### config.mk
export PLATFORM = asap7
export DESIGN_NAME = clk_tick_chain
export DESIGN_NICKNAME = d
export VERILOG_FILES = /design/src/rtl/clk_tick_pkg.sv /design/src/rtl/clk_tick_stage.sv /design/src/rtl/clk_tick_chain.sv
export SDC_FILE = /design/constraint.sdc
export NUM_CORES = 1
export LEC_CHECK = 0
export BUFFER_PORTS_ARGS = -buffer_cell BUFx2_ASAP7_75t_R
export CORE_AREA = 1 1 23.2 23.4
export CORNER = BC
export CTS_BUF_LIST = BUFx8_ASAP7_75t_R BUFx16f_ASAP7_75t_R
export DETAILED_ROUTE_END_ITERATION = 8
export DIE_AREA = 0 0 24.2 24.4
export HOLD_SLACK_MARGIN = 12.0
export SETUP_SLACK_MARGIN = 30.0
export SKIP_CTS_REPAIR_TIMING = 1
export SLEW_MARGIN = 5
export SYNTH_ARGS = -nofsm -noshare
export SYNTH_HDL_FRONTEND = slang
export SYNTH_SLANG_ARGS = --single-unit
### constraint.sdc
# times in ps, capacitances in fF
create_clock -name clk -period 931 [get_ports clk]
set_clock_uncertainty 5 [all_clocks]
set_input_delay 93.1 -clock clk [delete_from_list [all_inputs] [get_ports clk]]
set_output_delay 93.1 -clock clk [all_outputs]
set_load 2 [all_outputs]
### src/rtl/clk_tick_pkg.sv
// Shared constants and helpers for the cascaded clock-enable divider chain.
package clk_tick_pkg;

  localparam int DEFAULT_DIV = 4;
  localparam int STAGES_MIN  = 1;
  localparam int STAGES_MAX  = 16;

  function automatic int sel_w(input int stages);
    return (stages > 1) ? $clog2(stages) : 1;
  endfunction

  // Divisors 0 and 1 both mean pass-through.
  function automatic logic [31:0] eff_div(input logic [31:0] active);
    return (active < 32'd2) ? 32'd1 : active;
  endfunction

endpackage

### src/rtl/clk_tick_stage.sv
// One divide-by-N stage: counter, shadowed divisor, carry out, tick and level.
module clk_tick_stage
  import clk_tick_pkg::*;
#(
  parameter int DIV_W       = 8,
  parameter int DEFAULT_DIV = clk_tick_pkg::DEFAULT_DIV
) (
  input  logic             clk,
  input  logic             rst,
  input  logic             clear,
  input  logic             step,
  input  logic             wr,
  input  logic [DIV_W-1:0] wr_data,
  output logic             wrap,
  output logic             tick,
  output logic             level,
  output logic             pending
);

  localparam logic [DIV_W-1:0] DEF = DIV_W'(DEFAULT_DIV);

  logic [DIV_W-1:0] cnt;
  logic [DIV_W-1:0] active;
  logic [DIV_W-1:0] pending_div;
  logic [DIV_W-1:0] d;
  logic [DIV_W-1:0] term;

  assign d    = DIV_W'(eff_div(32'(active)));
  assign term = d - DIV_W'(1);
  assign wrap = step && (cnt == term);

  always_ff @(posedge clk or posedge rst) begin
    if (rst) begin
      cnt         <= '0;
      active      <= DEF;
      pending_div <= DEF;
      pending     <= 1'b0;
      tick        <= 1'b0;
      level       <= 1'b0;
    end else if (clear) begin
      cnt     <= '0;
      active  <= pending_div;
      pending <= 1'b0;
      tick    <= 1'b0;
      level   <= 1'b0;
    end else begin
      tick <= wrap;
      if (wrap) level <= ~level;
      if (step) cnt <= wrap ? '0 : cnt + DIV_W'(1);
      // Swap only at a wrap so a count in progress is never cut short.
      if (wrap && pending) begin
        active  <= pending_div;
        pending <= 1'b0;
      end
      // A write landing on the wrap cycle re-arms for the following wrap.
      if (wr) begin
        pending_div <= wr_data;
        pending     <= 1'b1;
      end
    end
  end

endmodule

### src/rtl/clk_tick_chain.sv
// Prescaler feeding STAGES cascaded divide-by-N clock-enable stages.
module clk_tick_chain
  import clk_tick_pkg::*;
#(
  parameter int STAGES      = 7,
  parameter int DIV_W       = 8,
  parameter int PRESCALE_W  = 19,
  parameter int DEFAULT_DIV = clk_tick_pkg::DEFAULT_DIV,
  localparam int SEL_W      = sel_w(STAGES)
) (
  input  logic                  clk,
  input  logic                  rst,
  input  logic                  en,
  input  logic                  clear,
  input  logic [PRESCALE_W-1:0] prescale_div,
  input  logic                  div_wr,
  input  logic [SEL_W-1:0]      div_sel,
  input  logic [DIV_W-1:0]      div_data,
  output logic [STAGES-1:0]     tick,
  output logic [STAGES-1:0]     level,
  output logic [STAGES-1:0]     pending
);

  logic [PRESCALE_W-1:0] pcnt;
  logic [PRESCALE_W-1:0] plim;
  logic                  pterm;
  logic [STAGES-1:0]     wrap;

  // >= rather than == so a live shrink of prescale_div cannot overrun.
  assign plim  = (prescale_div == '0) ? '0 : prescale_div - PRESCALE_W'(1);
  assign pterm = en && (pcnt >= plim);

  always_ff @(posedge clk or posedge rst) begin
    if (rst)        pcnt <= '0;
    else if (clear) pcnt <= '0;
    else if (pterm) pcnt <= '0;
    else if (en)    pcnt <= pcnt + PRESCALE_W'(1);
  end

  for (genvar i = 0; i < STAGES; i++) begin : g_stage
    logic step;
    logic wr;

    if (i == 0) begin : g_first
      assign step = pterm;
    end else begin : g_next
      assign step = wrap[i-1];
    end

    assign wr = div_wr && !clear && (div_sel == SEL_W'(i));

    clk_tick_stage #(
      .DIV_W       (DIV_W),
      .DEFAULT_DIV (DEFAULT_DIV)
    ) u_stage (
      .clk     (clk),
      .rst     (rst),
      .clear   (clear),
      .step    (step),
      .wr      (wr),
      .wr_data (div_data),
      .wrap    (wrap[i]),
      .tick    (tick[i]),
      .level   (level[i]),
      .pending (pending[i])
    );
  end

endmodule

# == Word level (Yosys, flattened, before mapping) ==
# Cells that the tools add are included.
# op_classes
add_sub_neg,16
mul,0
div_mod_pow,0
order_cmp,8
n_eq_ne,13
n_shift,0
muxes,88
bitwise,8
reduce_logical,56
# op_table
cell,count
$mux W8,42
$mux W19,4
$add A8 B1 Y8 const B,7
$eq A8 B8 Y1,7
$lt A8 B2 Y1 const B,7
$sub A8 B1 Y8 const B,7
$mux W1,42
$reduce_bool A2 Y1,15
$reduce_bool A3 Y1,8
$logic_and A1 B1 Y1,23
$add A19 B1 Y19 const B,1
$ge A19 B19 Y1,1
$logic_not A19 Y1,1
$sub A19 B1 Y19 const B,1
$reduce_and A2 Y1,7
$eq A3 B3 Y1 const B,3
$not A1 Y1,8
$eq A3 B2 Y1 const B,2
$eq A3 B1 Y1 const B,1
$logic_not A3 Y1,1
$logic_not A1 Y1,1
# word_totals
regBits,208
latch_bits,0
mem_bits_rw,0
rom_bits,0
word_cells,232
mem_count,0

# == Logic depth before layout (Yosys ltp) ==
# Gate-level depths: netlist (run 1).
# depth
word_depth,15
mapped_depth,15
ltp_nobuf,11

# == Cells and area by module ==
# A second synthesis (run 1) with hierarchy kept.
# hier_totals
hier_cells,1363
hier_area_um2,194.191
# modules_own_cells
module,n_inst,cells_each,area_per_inst_um2,seq_area_each_um2
clk_tick_stage,7,152,22.832,10.235
clk_tick_chain,1,299,34.365,7.203

# == Worst setup path before layout (run 1) ==
# No wires, ideal clock.
# synth_timing
path_type,input to register
from,input port prescale_div[1]
to,register g_stage[1].u_stage.active[0]
setup_ps,14.6
t_arrival_ps,418.3
required_time_ps,911.4
slack_ps,493.1
path_stages,13
path_buffers,2
cell_sequence,OR4x2 > NOR3x1 > AND5x1 > BUFx3 > OR2x2 > AO221x1 > OA31x2 > OA21x2 > AOI211x1 > NOR2x2 > OR2x2 > BUFx3 > OA21x2
# synth_between
elab_chain_len,8
word_cells_on_any_way,9
# synth_lines
item,line_no,source
"start, declared",clk_tick_chain.sv:15,"input logic [PRESCALE_W-1:0] prescale_div,"
$sub A19 B1 Y19 or $logic_not A19 Y1 (tied branches),clk_tick_chain.sv:30,assign plim = (prescale_div == '0) ? '0 : prescale_div - PRESCALE_W'(1);
$mux W19 (*),clk_tick_chain.sv:30,
$ge A19 B19 Y1 (*),clk_tick_chain.sv:31,assign pterm = en && (pcnt >= plim);
$logic_and A1 B1 Y1 (*),clk_tick_chain.sv:31,
$logic_and A1 B1 Y1 (*) (2 in a row),clk_tick_stage.sv:30,assign wrap = step && (cnt == term);
$logic_and A1 B1 Y1 (*),clk_tick_stage.sv:51,if (wrap && pending) begin
$reduce_bool A2 Y1 (no source line) (*),n/a,
"end signal, assigned",clk_tick_stage.sv:42,active <= pending_div;
"end signal, assigned",clk_tick_stage.sv:52,active <= pending_div;
"end, declared",clk_tick_stage.sv:23,logic [DIV_W-1:0] active;
# Mark *: on every way between the ends. The rest lies on a longest branch, timed or not.
# A chain may end at the register's enable or synchronous reset.

# == Worst setup path in the final report (run 1) ==
# layout_timing
from,input port prescale_div[5]
to,register g_stage[4].u_stage.cnt[6]
# layout_between
elab_chain_len,12
word_cells_on_any_way,14
# layout_lines
item,line_no,source
$sub A19 B1 Y19 or $logic_not A19 Y1 (tied branches),clk_tick_chain.sv:30,
$mux W19 (*),clk_tick_chain.sv:30,
$ge A19 B19 Y1 (*),clk_tick_chain.sv:31,
$logic_and A1 B1 Y1 (*),clk_tick_chain.sv:31,
$logic_and A1 B1 Y1 (*) (4 in a row),clk_tick_stage.sv:30,
$logic_and A1 B1 Y1,clk_tick_stage.sv:30,
$mux W8 (2 in a row),clk_tick_stage.sv:49,if (step) cnt <= wrap ? '0 : cnt + DIV_W'(1);
$mux W8,clk_tick_stage.sv:40,end else if (clear) begin
"end signal, assigned",clk_tick_stage.sv:49,
"end, declared",clk_tick_stage.sv:22,logic [DIV_W-1:0] cnt;
# Mark *: on every way between the ends. The rest lies on a longest branch, timed or not. The select of a mux whose other input is x is not followed.

==> metrics.md, run 1 <==
| Metric | Value |
|---|---|
| Post-synthesis compound-gate area fraction | `20.7%` |
| Final min period | `549 ps` |
| Crit path max fanout | `29` |
| Final Instance Count excl. Fillers | `1694` |
| Fraction of the yosys area taken by sequential cells | `41.7%` |
| Final hold vios | `0` |
| XOR/XNOR Fraction of Synth Area | `7.64%` |
| Avg Cell Area, Syn | `0.143 sq um` |
| Initial Util | `38.5%` |
| Synthesized flop and latch total | `208` |
| Worst Hold Launch | `g_stage[0].u_stage.pending_div[5]` |
| Sum Neg Setup Slack | `0 ps` |
| Logic pwr share | `23.2%` |
| Total gr overflow | `0` |
| Final ANT Viol Nets | `0` |
| Critical Path End Type | `flip-flop` |
| Via-per-instance ratio | `7.49` |
| Slew @ Worst Pin | `191 ps` |
| Lkg Pwr | `106 nW` |
| Ys async rst share | `100%` |
| NumNets Final | `1558` |
| Worst hold path type | `reg2reg` |
| Pwr Density | `3920 nW/um^2` |
| Clk pwr share | `33.6%` |
| Die area | `590 sq um` |
| Clk buf depth | `3` |
| Largest family of logic cells by synthesized area | `simple AND/OR/NAND/NOR gates` |
| Maximum vdd drop | `1.59 mV` |
| Max Cap Viol | `0` |
| Vias in the first global route | `11200` |
| Reg2Reg Launch Point | `g_stage[2].u_stage.active[4]` |
| DP Cell Count | `1671` |
| Worst path required time | `972 ps` |
| Cell Rows | `82` |
| HPWL after DPL | `2.57 mm` |
| DR vias | `12700` |
| Internal Pwr Total | `556 uW` |
| # diodes | `0` |
| Final worst-path cycle share | `59.0%` |
| Later-pin clock latency in the skew report | `64 ps` |
| Fill cell count | `2450` |
| Number of I/O port buffers | `55` |
| Adder-cell area share of the yosys netlist | `0.208%` |
| CTS Buf Count | `14` |
| Layout area overhead | `9.19%` |
| Total Wirelength | `3.66 mm` |
| Crit. Startpoint | `prescale_div[5]` |
| CP Data Arrival Time | `590 ps` |
| Sw power | `253 uW` |
| Simple-gate area share of the yosys netlist | `23.5%` |
| Layout cell share with drive strength beyond 1 | `27.3%` |
| Critical Path Source Type | `primary input` |
| Primary FF master, synth | `DFFASRHQNx1` |
| Post-synthesis cell count | `1324` |
| Io pins | `56` |
| Netlist cell types | `45` |
| Clock Sinks | `208` |
| DIE HEIGHT | `24.4 microns` |
| Overall Global Routing Usage | `7.44%` |
| Outcome | `completed` |
| Pin count of the biggest net entering global routing | `63` |
| Core Area | `490 sq um` |
| RSZ-0062 raised after global routing | `no` |
| Clk slew on worst S/H paths | `13 ps` |
| Sequential Power Share | `43.2%` |
| WL per Instance | `2.16 microns` |
| Iteration-0 DRC count of the detailed router | `376` |
| CTS tree | `done` |
| Die X | `24.2 microns` |
| Drt drc | `0` |
| Fmax | `1.82 GHz` |
| Number of synthesis warnings | `1` |
| Global-route wire length before repair | `5.84 mm` |
| Fin. max-slew vios | `0` |
| Drt pass-1 iters | `3` |
| Root Driver | `BUFx8` |
| H-tree depth | `1` |
| Sw Share | `31.3%` |
| Final setup violating endpoints | `0` |
| Relative slew slack | `40.4%` |
| Setup CP Type | `in2reg` |
| Synthesized area | `189 sq um` |
| Gpl congestion | `0.548` |
-- power groups by stage --
stage | logic [mW] | clock network [mW] | registers [mW]
after floorplan | 0.174 | 0 | 0.352
after global placement | 0.186 | 0 | 0.356
after detailed placement | 0.188 | 0 | 0.356
after CTS | 0.188 | 0.276 | 0.350
after global routing | 0.198 | 0.286 | 0.353
final | 0.188 | 0.271 | 0.350
-- per-layer routing --
layer / GRT usage [%] / routed length [microns]
M6: 0 / 0
M4: 1.03 / 252
M2: 18.8 / 1540
M3: 15.3 / 1820
M7: 0 / 0
M5: 0.926 / 52
-- per-stage QoR --
step	utilization (%)	cell area (sq um)	setup WS [ps]	power (mW)	hold slack [ps]
6_report	42.1	206	382	0.809	32.4
2_1_floorplan	-	198	280	0.527	32.1
4_1_cts	42.1	206	394	0.815	31.0
3_5_place_dp	41.0	201	333	0.544	33.5
5_1_grt	42.1	206	367	0.837	34.0
3_3_place_gp	41.0	201	341	0.542	33.2
-- cells in the mapped netlist, types with 8 or more instances --
cell	n	share of area [%]
AND2x2	68	3.1
AND3x1	73	3.4
AND4x1	25	1.4
AND5x1	14	0.86
AO21x1	56	2.6
AO221x1	10	0.77
AOI21x1	37	2.3
AOI22x1	10	0.77
BUFx2	72	2.8
BUFx3	8	0.37
DFFASRHQNx1	208	42
INVx1	124	2.9
NAND2x1	126	5.8
NAND3x1	8	0.68
NOR2x1	33	1.5
OA211x2	22	1.4
OA21x2	100	5.4
OA22x2	12	0.93
OAI21x1	60	3.7
OR2x2	25	1.2
OR3x1	63	2.9
OR4x1	23	1.2
OR5x1	8	0.49
XNOR2x2	65	5.5
XOR2x2	25	2.1
-- critical path, stage by stage --
cell and delay (ps):
BUFx2 17, OR4x1 39, NOR3x1 32, AND5x1 59, MAJx2 27, AO221x1 25, OA31x2 24, OA21x2 22
AOI211x1 63, NOR2x1 113, OR2x2 36, AND3x1 18
-- path summary, 6_finish.rpt --
path / slack (ps) / cells after the start / to
worst max register to register: 450 / 10 / g_stage[3].u_stage.cnt[3]
worst max-delay path: 382 / 12 / g_stage[4].u_stage.cnt[6]
worst min register to register: 32 / 1 / g_stage[0].u_stage.active[5]
min in group asynchronous: 43 / 2 / g_stage[6].u_stage.tick
max in group asynchronous: 711 / 3 / g_stage[1].u_stage.active[2]
worst min-delay path: 32 / 1 / g_stage[0].u_stage.active[5]
-- sequential cells by signal, summed over array words and instances (netlist names) --
signal and cells:
g_stage.u_stage.pending_div 56, g_stage.u_stage.level 7, g_stage.u_stage.cnt 56, g_stage.u_stage.active 56
g_stage.u_stage.tick 7, pcnt 19, g_stage.u_stage.pending 7
-- logic make-up (layout without fill, tap and decap cells) --
kind of cell	after synthesis	after routing
simple gates	477	477
xor+xnor	90	90
other cells	1	208
fa+ha+maj	3	3
compound gates	338	338
buf+inv	207	206
flops	208	208
-- cells in the final DEF, fill, tap and decap left out, types with 23 or more instances in the layout --
| master | n |
|---|---|
| XNOR2x2 | 65 |
| OR4x1 | 23 |
| OA21x2 | 100 |
| OAI21x1 | 60 |
| OR2x2 | 25 |
| BUFx2 | 55 |
| AND2x2 | 68 |
| XOR2x2 | 25 |
| TIEHIx1 | 208 |
| DFFASRHQNx1 | 208 |
| AOI21x1 | 37 |
| INVx1 | 126 |
| AO21x1 | 56 |
| NOR2x1 | 33 |
| AND3x1 | 73 |
| OR3x1 | 63 |
| AND4x1 | 25 |
| NAND2x1 | 126 |
-- final cells by class --
cell class	instances	area, sq um	share of cell area [%]
tie	208	9.10	4.41
sequential	208	78.8	38.2
tap	164	4.78	2.32
timing repair buffer	59	4.36	2.11
clock inverter	5	0.554	0.269
clock buffer	18	4.90	2.38
inverter	124	5.45	2.64
multi-input combinational	908	98.3	47.6
(Power assumes the default switching activity.)
==> inputs of run 2 (changes only) <==
==> constraint.sdc (replaced) <==
# times in ps, capacitances in fF
create_clock -name clk -period 468 [get_ports clk]
set_clock_uncertainty 5 [all_clocks]
set_input_delay 46.8 -clock clk [delete_from_list [all_inputs] [get_ports clk]]
set_output_delay 46.8 -clock clk [all_outputs]
set_load 2 [all_outputs]
==> metrics.md, run 2 (same netlist as run 1, synthesis figures left out) <==
| Metric | Value |
|---|---|
| Maximum vdd drop | `3.11 mV` |
| RSZ-0062 raised after global routing | `no` |
| Crit path top cell by count | `AND3x1` |
| CTS Buf Count | `14` |
| Final worst-path cycle share | `82.3%` |
| Fmax | `2.60 GHz` |
| Overall Global Routing Usage | `7.42%` |
| Gpl congestion | `0.552` |
| Final min period | `385 ps` |
| Slowest-stage cell, CP | `DFFASRHQNx1` |
| Core Area | `490 sq um` |
| Slew @ Worst Pin | `226 ps` |
| H-tree depth | `1` |
| Critical Path End Type | `flip-flop` |
| WP depth | `12` |
| M2 WL | `1.56 mm` |
| Sum Neg Setup Slack | `0 ps` |
| Final hold vios | `0` |
| CP Data Arrival Time | `426 ps` |
| Setup slack, reg-to-reg | `83 ps` |
| DR WL M4 | `248 microns` |
| Most frequent cells in the layout | `DFFASRHQNx1 (208), TIEHIx1 (208), NAND2x1 (126)` |
| Number of I/O port buffers | `55` |
| CP peak stage delay | `55 ps` |
| Cell Rows | `82` |
| HPWL after DPL | `2.61 mm` |
| Root Driver | `BUFx8` |
| Fin. max-slew vios | `0` |
| Global-route wire length before repair | `5.80 mm` |
| Setup CP Type | `reg2reg` |
| CTS tree | `done` |
| Worst path required time | `509 ps` |
| Crit. Startpoint | `g_stage[2].u_stage.active[4]` |
| Iteration-0 DRC count of the detailed router | `210` |
| Bufs and invs on worst path | `1` |
| Max Cap Viol | `0` |
| Fill cell count | `2448` |
| Top cell family by delay on the critical path | `simple AND/OR/NAND/NOR gates` |
| Final setup violating endpoints | `0` |
| DIE HEIGHT | `24.4 microns` |
| Layout cell share with drive strength beyond 1 | `28.3%` |
| Max layer used | `M5` |
| Largest regs | `g_stage.u_stage.active: 56 flops, g_stage.u_stage.cnt: 56 flops, g_stage.u_stage.pending_div: 56 flops` |
| Via-per-instance ratio | `7.38` |
| Crit path max fanout | `12` |
| Final ANT Viol Nets | `0` |
| Clk slew on worst S/H paths | `13 ps` |
| Lkg Pwr | `107 nW` |
| Pwr Density | `7760 nW/um^2` |
| Relative slew slack | `29.2%` |
| Worst hold path type | `in2reg` |
| Drt drc | `0` |
| Power Total | `1.61 mW` |
| Reg2Reg Launch Point | `g_stage[2].u_stage.active[4]` |
| Critical Path End | `g_stage[6].u_stage.cnt[1]` |
| # diodes | `0` |
| Initial Util | `38.5%` |
| Later-pin clock latency in the skew report | `63 ps` |
| Clock Sinks | `208` |
| Pin count of the biggest net entering global routing | `97` |
| Vias in the first global route | `11200` |
| Outcome | `completed` |
| Io pins | `56` |
| Cells on worst reg2reg path | `12` |
| Drt pass-1 iters | `4` |
| DR vias | `12600` |
| Cells along the critical path | `AND5x1 -> OR4x1 -> XNOR2x2 -> AND3x1 -> AND3x1 -> OA211x2 -> NAND2x1 -> AOI211x1 -> BUFx3 -> NAND3x1 -> AND2x2 -> AO221x1` |
| Critical Path Source Type | `flip-flop` |
| Die area | `590 sq um` |
| Layout area overhead | `9.96%` |
| Total Wirelength | `3.64 mm` |
| M3 wire len | `1.79 mm` |
| Worst Hold Launch | `div_data[1]` |
| WL per Instance | `2.12 microns` |
| NumNets Final | `1577` |
| Hold Worst Slack | `15.5 ps` |
| R2R Path End | `g_stage[6].u_stage.cnt[1]` |
| Die X | `24.2 microns` |
| Total gr overflow | `0` |
| Clk buf depth | `3` |
[run 2: cell count changes in the layout (fill, tap and decap cells not counted), moves of 2 or more]
cell	previous run	this run
BUFx8	6	4
BUFx6f	0	3
BUFx3	4	11
INVx4	0	2
BUFx2	55	64
INVx2	0	3
[run 2: worst min-delay path by stage]
stage                                              to  slack [ps]  depth (start not counted)
floorplan                  g_stage[4].u_stage.pending          32                          1
global placement           g_stage[5].u_stage.pending          33                          1
detailed placement         g_stage[5].u_stage.pending          33                          1
CTS                 g_stage[2].u_stage.pending_div[1]           2                          2
global route        g_stage[3].u_stage.pending_div[7]          14                          3
finish              g_stage[2].u_stage.pending_div[1]          16                          3
[run 2: final cells by class]
class / instances / area (sq um) / area share, %
inverter: 124 / 5.47 / 2.63
sequential: 208 / 78.8 / 38.0
tap: 164 / 4.78 / 2.30
multi-input combinational: 908 / 98.3 / 47.3
tie: 208 / 9.10 / 4.38
clock buffer: 16 / 4.55 / 2.19
timing repair buffer: 78 / 6.07 / 2.92
clock inverter: 8 / 0.642 / 0.309
[run 2: tightest hold or removal path: stages]
cell and delay (ps):
BUFx2 10, BUFx2 19, OA21x2 19
[run 2: metrics by stage]
stage / area [sq um] / cells / worst slack [ps] / utilization [%]
floorplan: 198 / 1531 / 76.4 / -
global route: 208 / 1714 / 72.3 / 42.4
global placement: 202 / 1681 / 38.3 / 41.2
detailed placement: 202 / 1681 / 34.0 / 41.2
finish: 208 / 1714 / 82.8 / 42.4
CTS: 207 / 1705 / 84.7 / 42.2
[run 2: power breakdown]
group / switching (mW) / internal, mW / total, mW / leakage [nW]
registers: 0.0889 / 0.608 / 0.697 / 23.6
logic: 0.172 / 0.206 / 0.378 / 78.5
clock network: 0.255 / 0.281 / 0.536 / 4.98
[run 2: metal layers]
metal | vias to the layer above | track usage, %
M1 | 4765 | -
M4 | 48 | 1.16
M5 | 0 | 0.906
M2 | 7360 | 18.9
M3 | 469 | 15.1
M7 | - | 0
M6 | 0 | 0
==> inputs of run 3 (changes only) <==
==> constraint.sdc (replaced) <==
# times in ps, capacitances in fF
create_clock -name clk -period 347 [get_ports clk]
set_clock_uncertainty 5 [all_clocks]
set_input_delay 34.7 -clock clk [delete_from_list [all_inputs] [get_ports clk]]
set_output_delay 34.7 -clock clk [all_outputs]
set_load 2 [all_outputs]
==> metrics.md, run 3 (same netlist as run 1, synthesis figures left out) <==
| Metric | Value |
|---|---|
| Fin. max-slew vios | `0` |
| Final setup violating endpoints | `0` |
| Hold EP | `pcnt[0]` |
| Power Total | `2.28 mW` |
| DR vias | `13400` |
| Drt pass-1 iters | `4` |
| Maximum vdd drop | `5.89 mV` |
| Slew @ Worst Pin | `170 ps` |
| CP Data Arrival Time | `381 ps` |
| Layout cell share with drive strength beyond 1 | `36.4%` |
| Worst Hold Launch | `en` |
| Cell Rows | `82` |
| Reg2Reg Launch Point | `pcnt[1]` |
| Root Driver | `BUFx8` |
| Setup CP Type | `reg2reg` |
| Critical Path Source Type | `flip-flop` |
| Clk slew on worst S/H paths | `14 ps` |
| WHS Path Cells | `4` |
| R2R Path End | `pcnt[18]` |
| NumNets Final | `1740` |
| Io pins | `56` |
| Clk buf depth | `3` |
| CTS Buf Count | `14` |
| Overall Global Routing Usage | `7.82%` |
| Global-route wire length before repair | `6.06 mm` |
| Vias in the first global route | `11900` |
| Total Wirelength | `3.92 mm` |
| CTS tree | `done` |
| Fill cell count | `2522` |
| Fmax | `2.93 GHz` |
| H-tree depth | `1` |
| Most frequent cells in the layout | `DFFASRHQNx1 (208), TIEHIx1 (208), BUFx3 (126)` |
| Relative slew slack | `47.0%` |
| Crit path max fanout | `4` |
| Dpl cell area | `215 sq um` |
| Number of I/O port buffers | `55` |
| Final ANT Viol Nets | `0` |
| Final min period | `341 ps` |
| Clock Sinks | `208` |
| Lkg Pwr | `126 nW` |
| Later-pin clock latency in the skew report | `63 ps` |
| # diodes | `0` |
| WL per Instance | `2.09 microns` |
| Max Cap Viol | `0` |
| Setup slack, reg-to-reg | `6 ps` |
| Drt drc | `0` |
| HPWL after DPL | `2.86 mm` |
| Final hold vios | `0` |
| Final worst-path cycle share | `98.2%` |
| Pwr Density | `10100 nW/um^2` |
| Initial Util | `38.5%` |
| Die area | `590 sq um` |
| Outcome | `completed` |
| DIE HEIGHT | `24.4 microns` |
| Fin area | `225 sq um` |
| Via-per-instance ratio | `7.13` |
| Critical Path End Type | `flip-flop` |
| Total gr overflow | `0` |
| Layout area overhead | `19.3%` |
| RSZ-0062 raised after global routing | `yes` |
| Worst path required time | `387 ps` |
| Pin count of the biggest net entering global routing | `56` |
| Cells on worst reg2reg path | `11` |
| Worst hold path type | `in2reg` |
| Iteration-0 DRC count of the detailed router | `254` |
| Sum Neg Setup Slack | `0 ps` |
| Largest regs | `g_stage.u_stage.active: 56 flops, g_stage.u_stage.cnt: 56 flops, g_stage.u_stage.pending_div: 56 flops` |
| Gpl congestion | `0.571` |
| Die X | `24.2 microns` |
| Core Area | `490 sq um` |
## run 3: changes by cell type in the layout (fill, tap and decap cells not counted), sizes merged
cell	delta
CKINVDC	+1
BUF	+164
INV	-2
## run 3: through the flow
step                      utilization (%)  setup slack [ps]  cells  hold WS, ps
after detailed placement             43.9             -44.9   1812         33.5
after floorplan                         -             -29.8   1531         32.1
after global placement               43.9             -43.0   1812         33.2
after CTS                            45.0             -1.39   1836        -16.6
final                                46.0              6.19   1877         14.0
after global routing                 46.0             -3.85   1877         12.3
## run 3: power by group
group / switching, mW / internal, mW
clock network: 0.355 / 0.396
logic: 0.278 / 0.342
registers: 0.0924 / 0.819
total: 0.725 / 1.56
## run 3: cell type report
cell class                 instances  area (sq um)  share of cell area, %
clock inverter                     7         0.919                  0.408
multi-input combinational        908          99.4                   44.1
tap                              164          4.78                   2.12
tie                              208          9.10                   4.04
sequential                       208          78.8                   35.0
inverter                         124          5.47                   2.43
timing repair buffer             241          22.2                   9.84
clock buffer                      17          4.72                   2.10
## run 3: worst max-delay path by stage
stage,from,endpoint,slack (ps)
global placement,prescale_div[3],g_stage[5].u_stage.cnt[3],-43
CTS,pcnt[1],pcnt[18],-1
finish,pcnt[1],pcnt[18],6
detailed placement,prescale_div[3],g_stage[5].u_stage.cnt[3],-45
floorplan,prescale_div[3],g_stage[1].u_stage.active[0],-30
global route,g_stage[2].u_stage.active[7],g_stage[5].u_stage.cnt[3],-4
## run 3: critical path, cell delays in order (launching register included)
cell         delay [ps]
DFFASRHQNx1          49
OR2x2                24
OR5x1                39
OR3x1                25
OR3x1                23
OR3x1                27
OR2x2                21
OR4x1                32
OR3x1                24
OR2x2                19
XNOR2x2              20
AND2x2               14
## run 3: routing by layer
layer / global-route usage [%] / wire length, microns
M2: 19.6 / 1620
M3: 15.9 / 1920
M4: 1.31 / 288
M5: 1.31 / 92
M6: 0 / 0
M7: 0 / 0
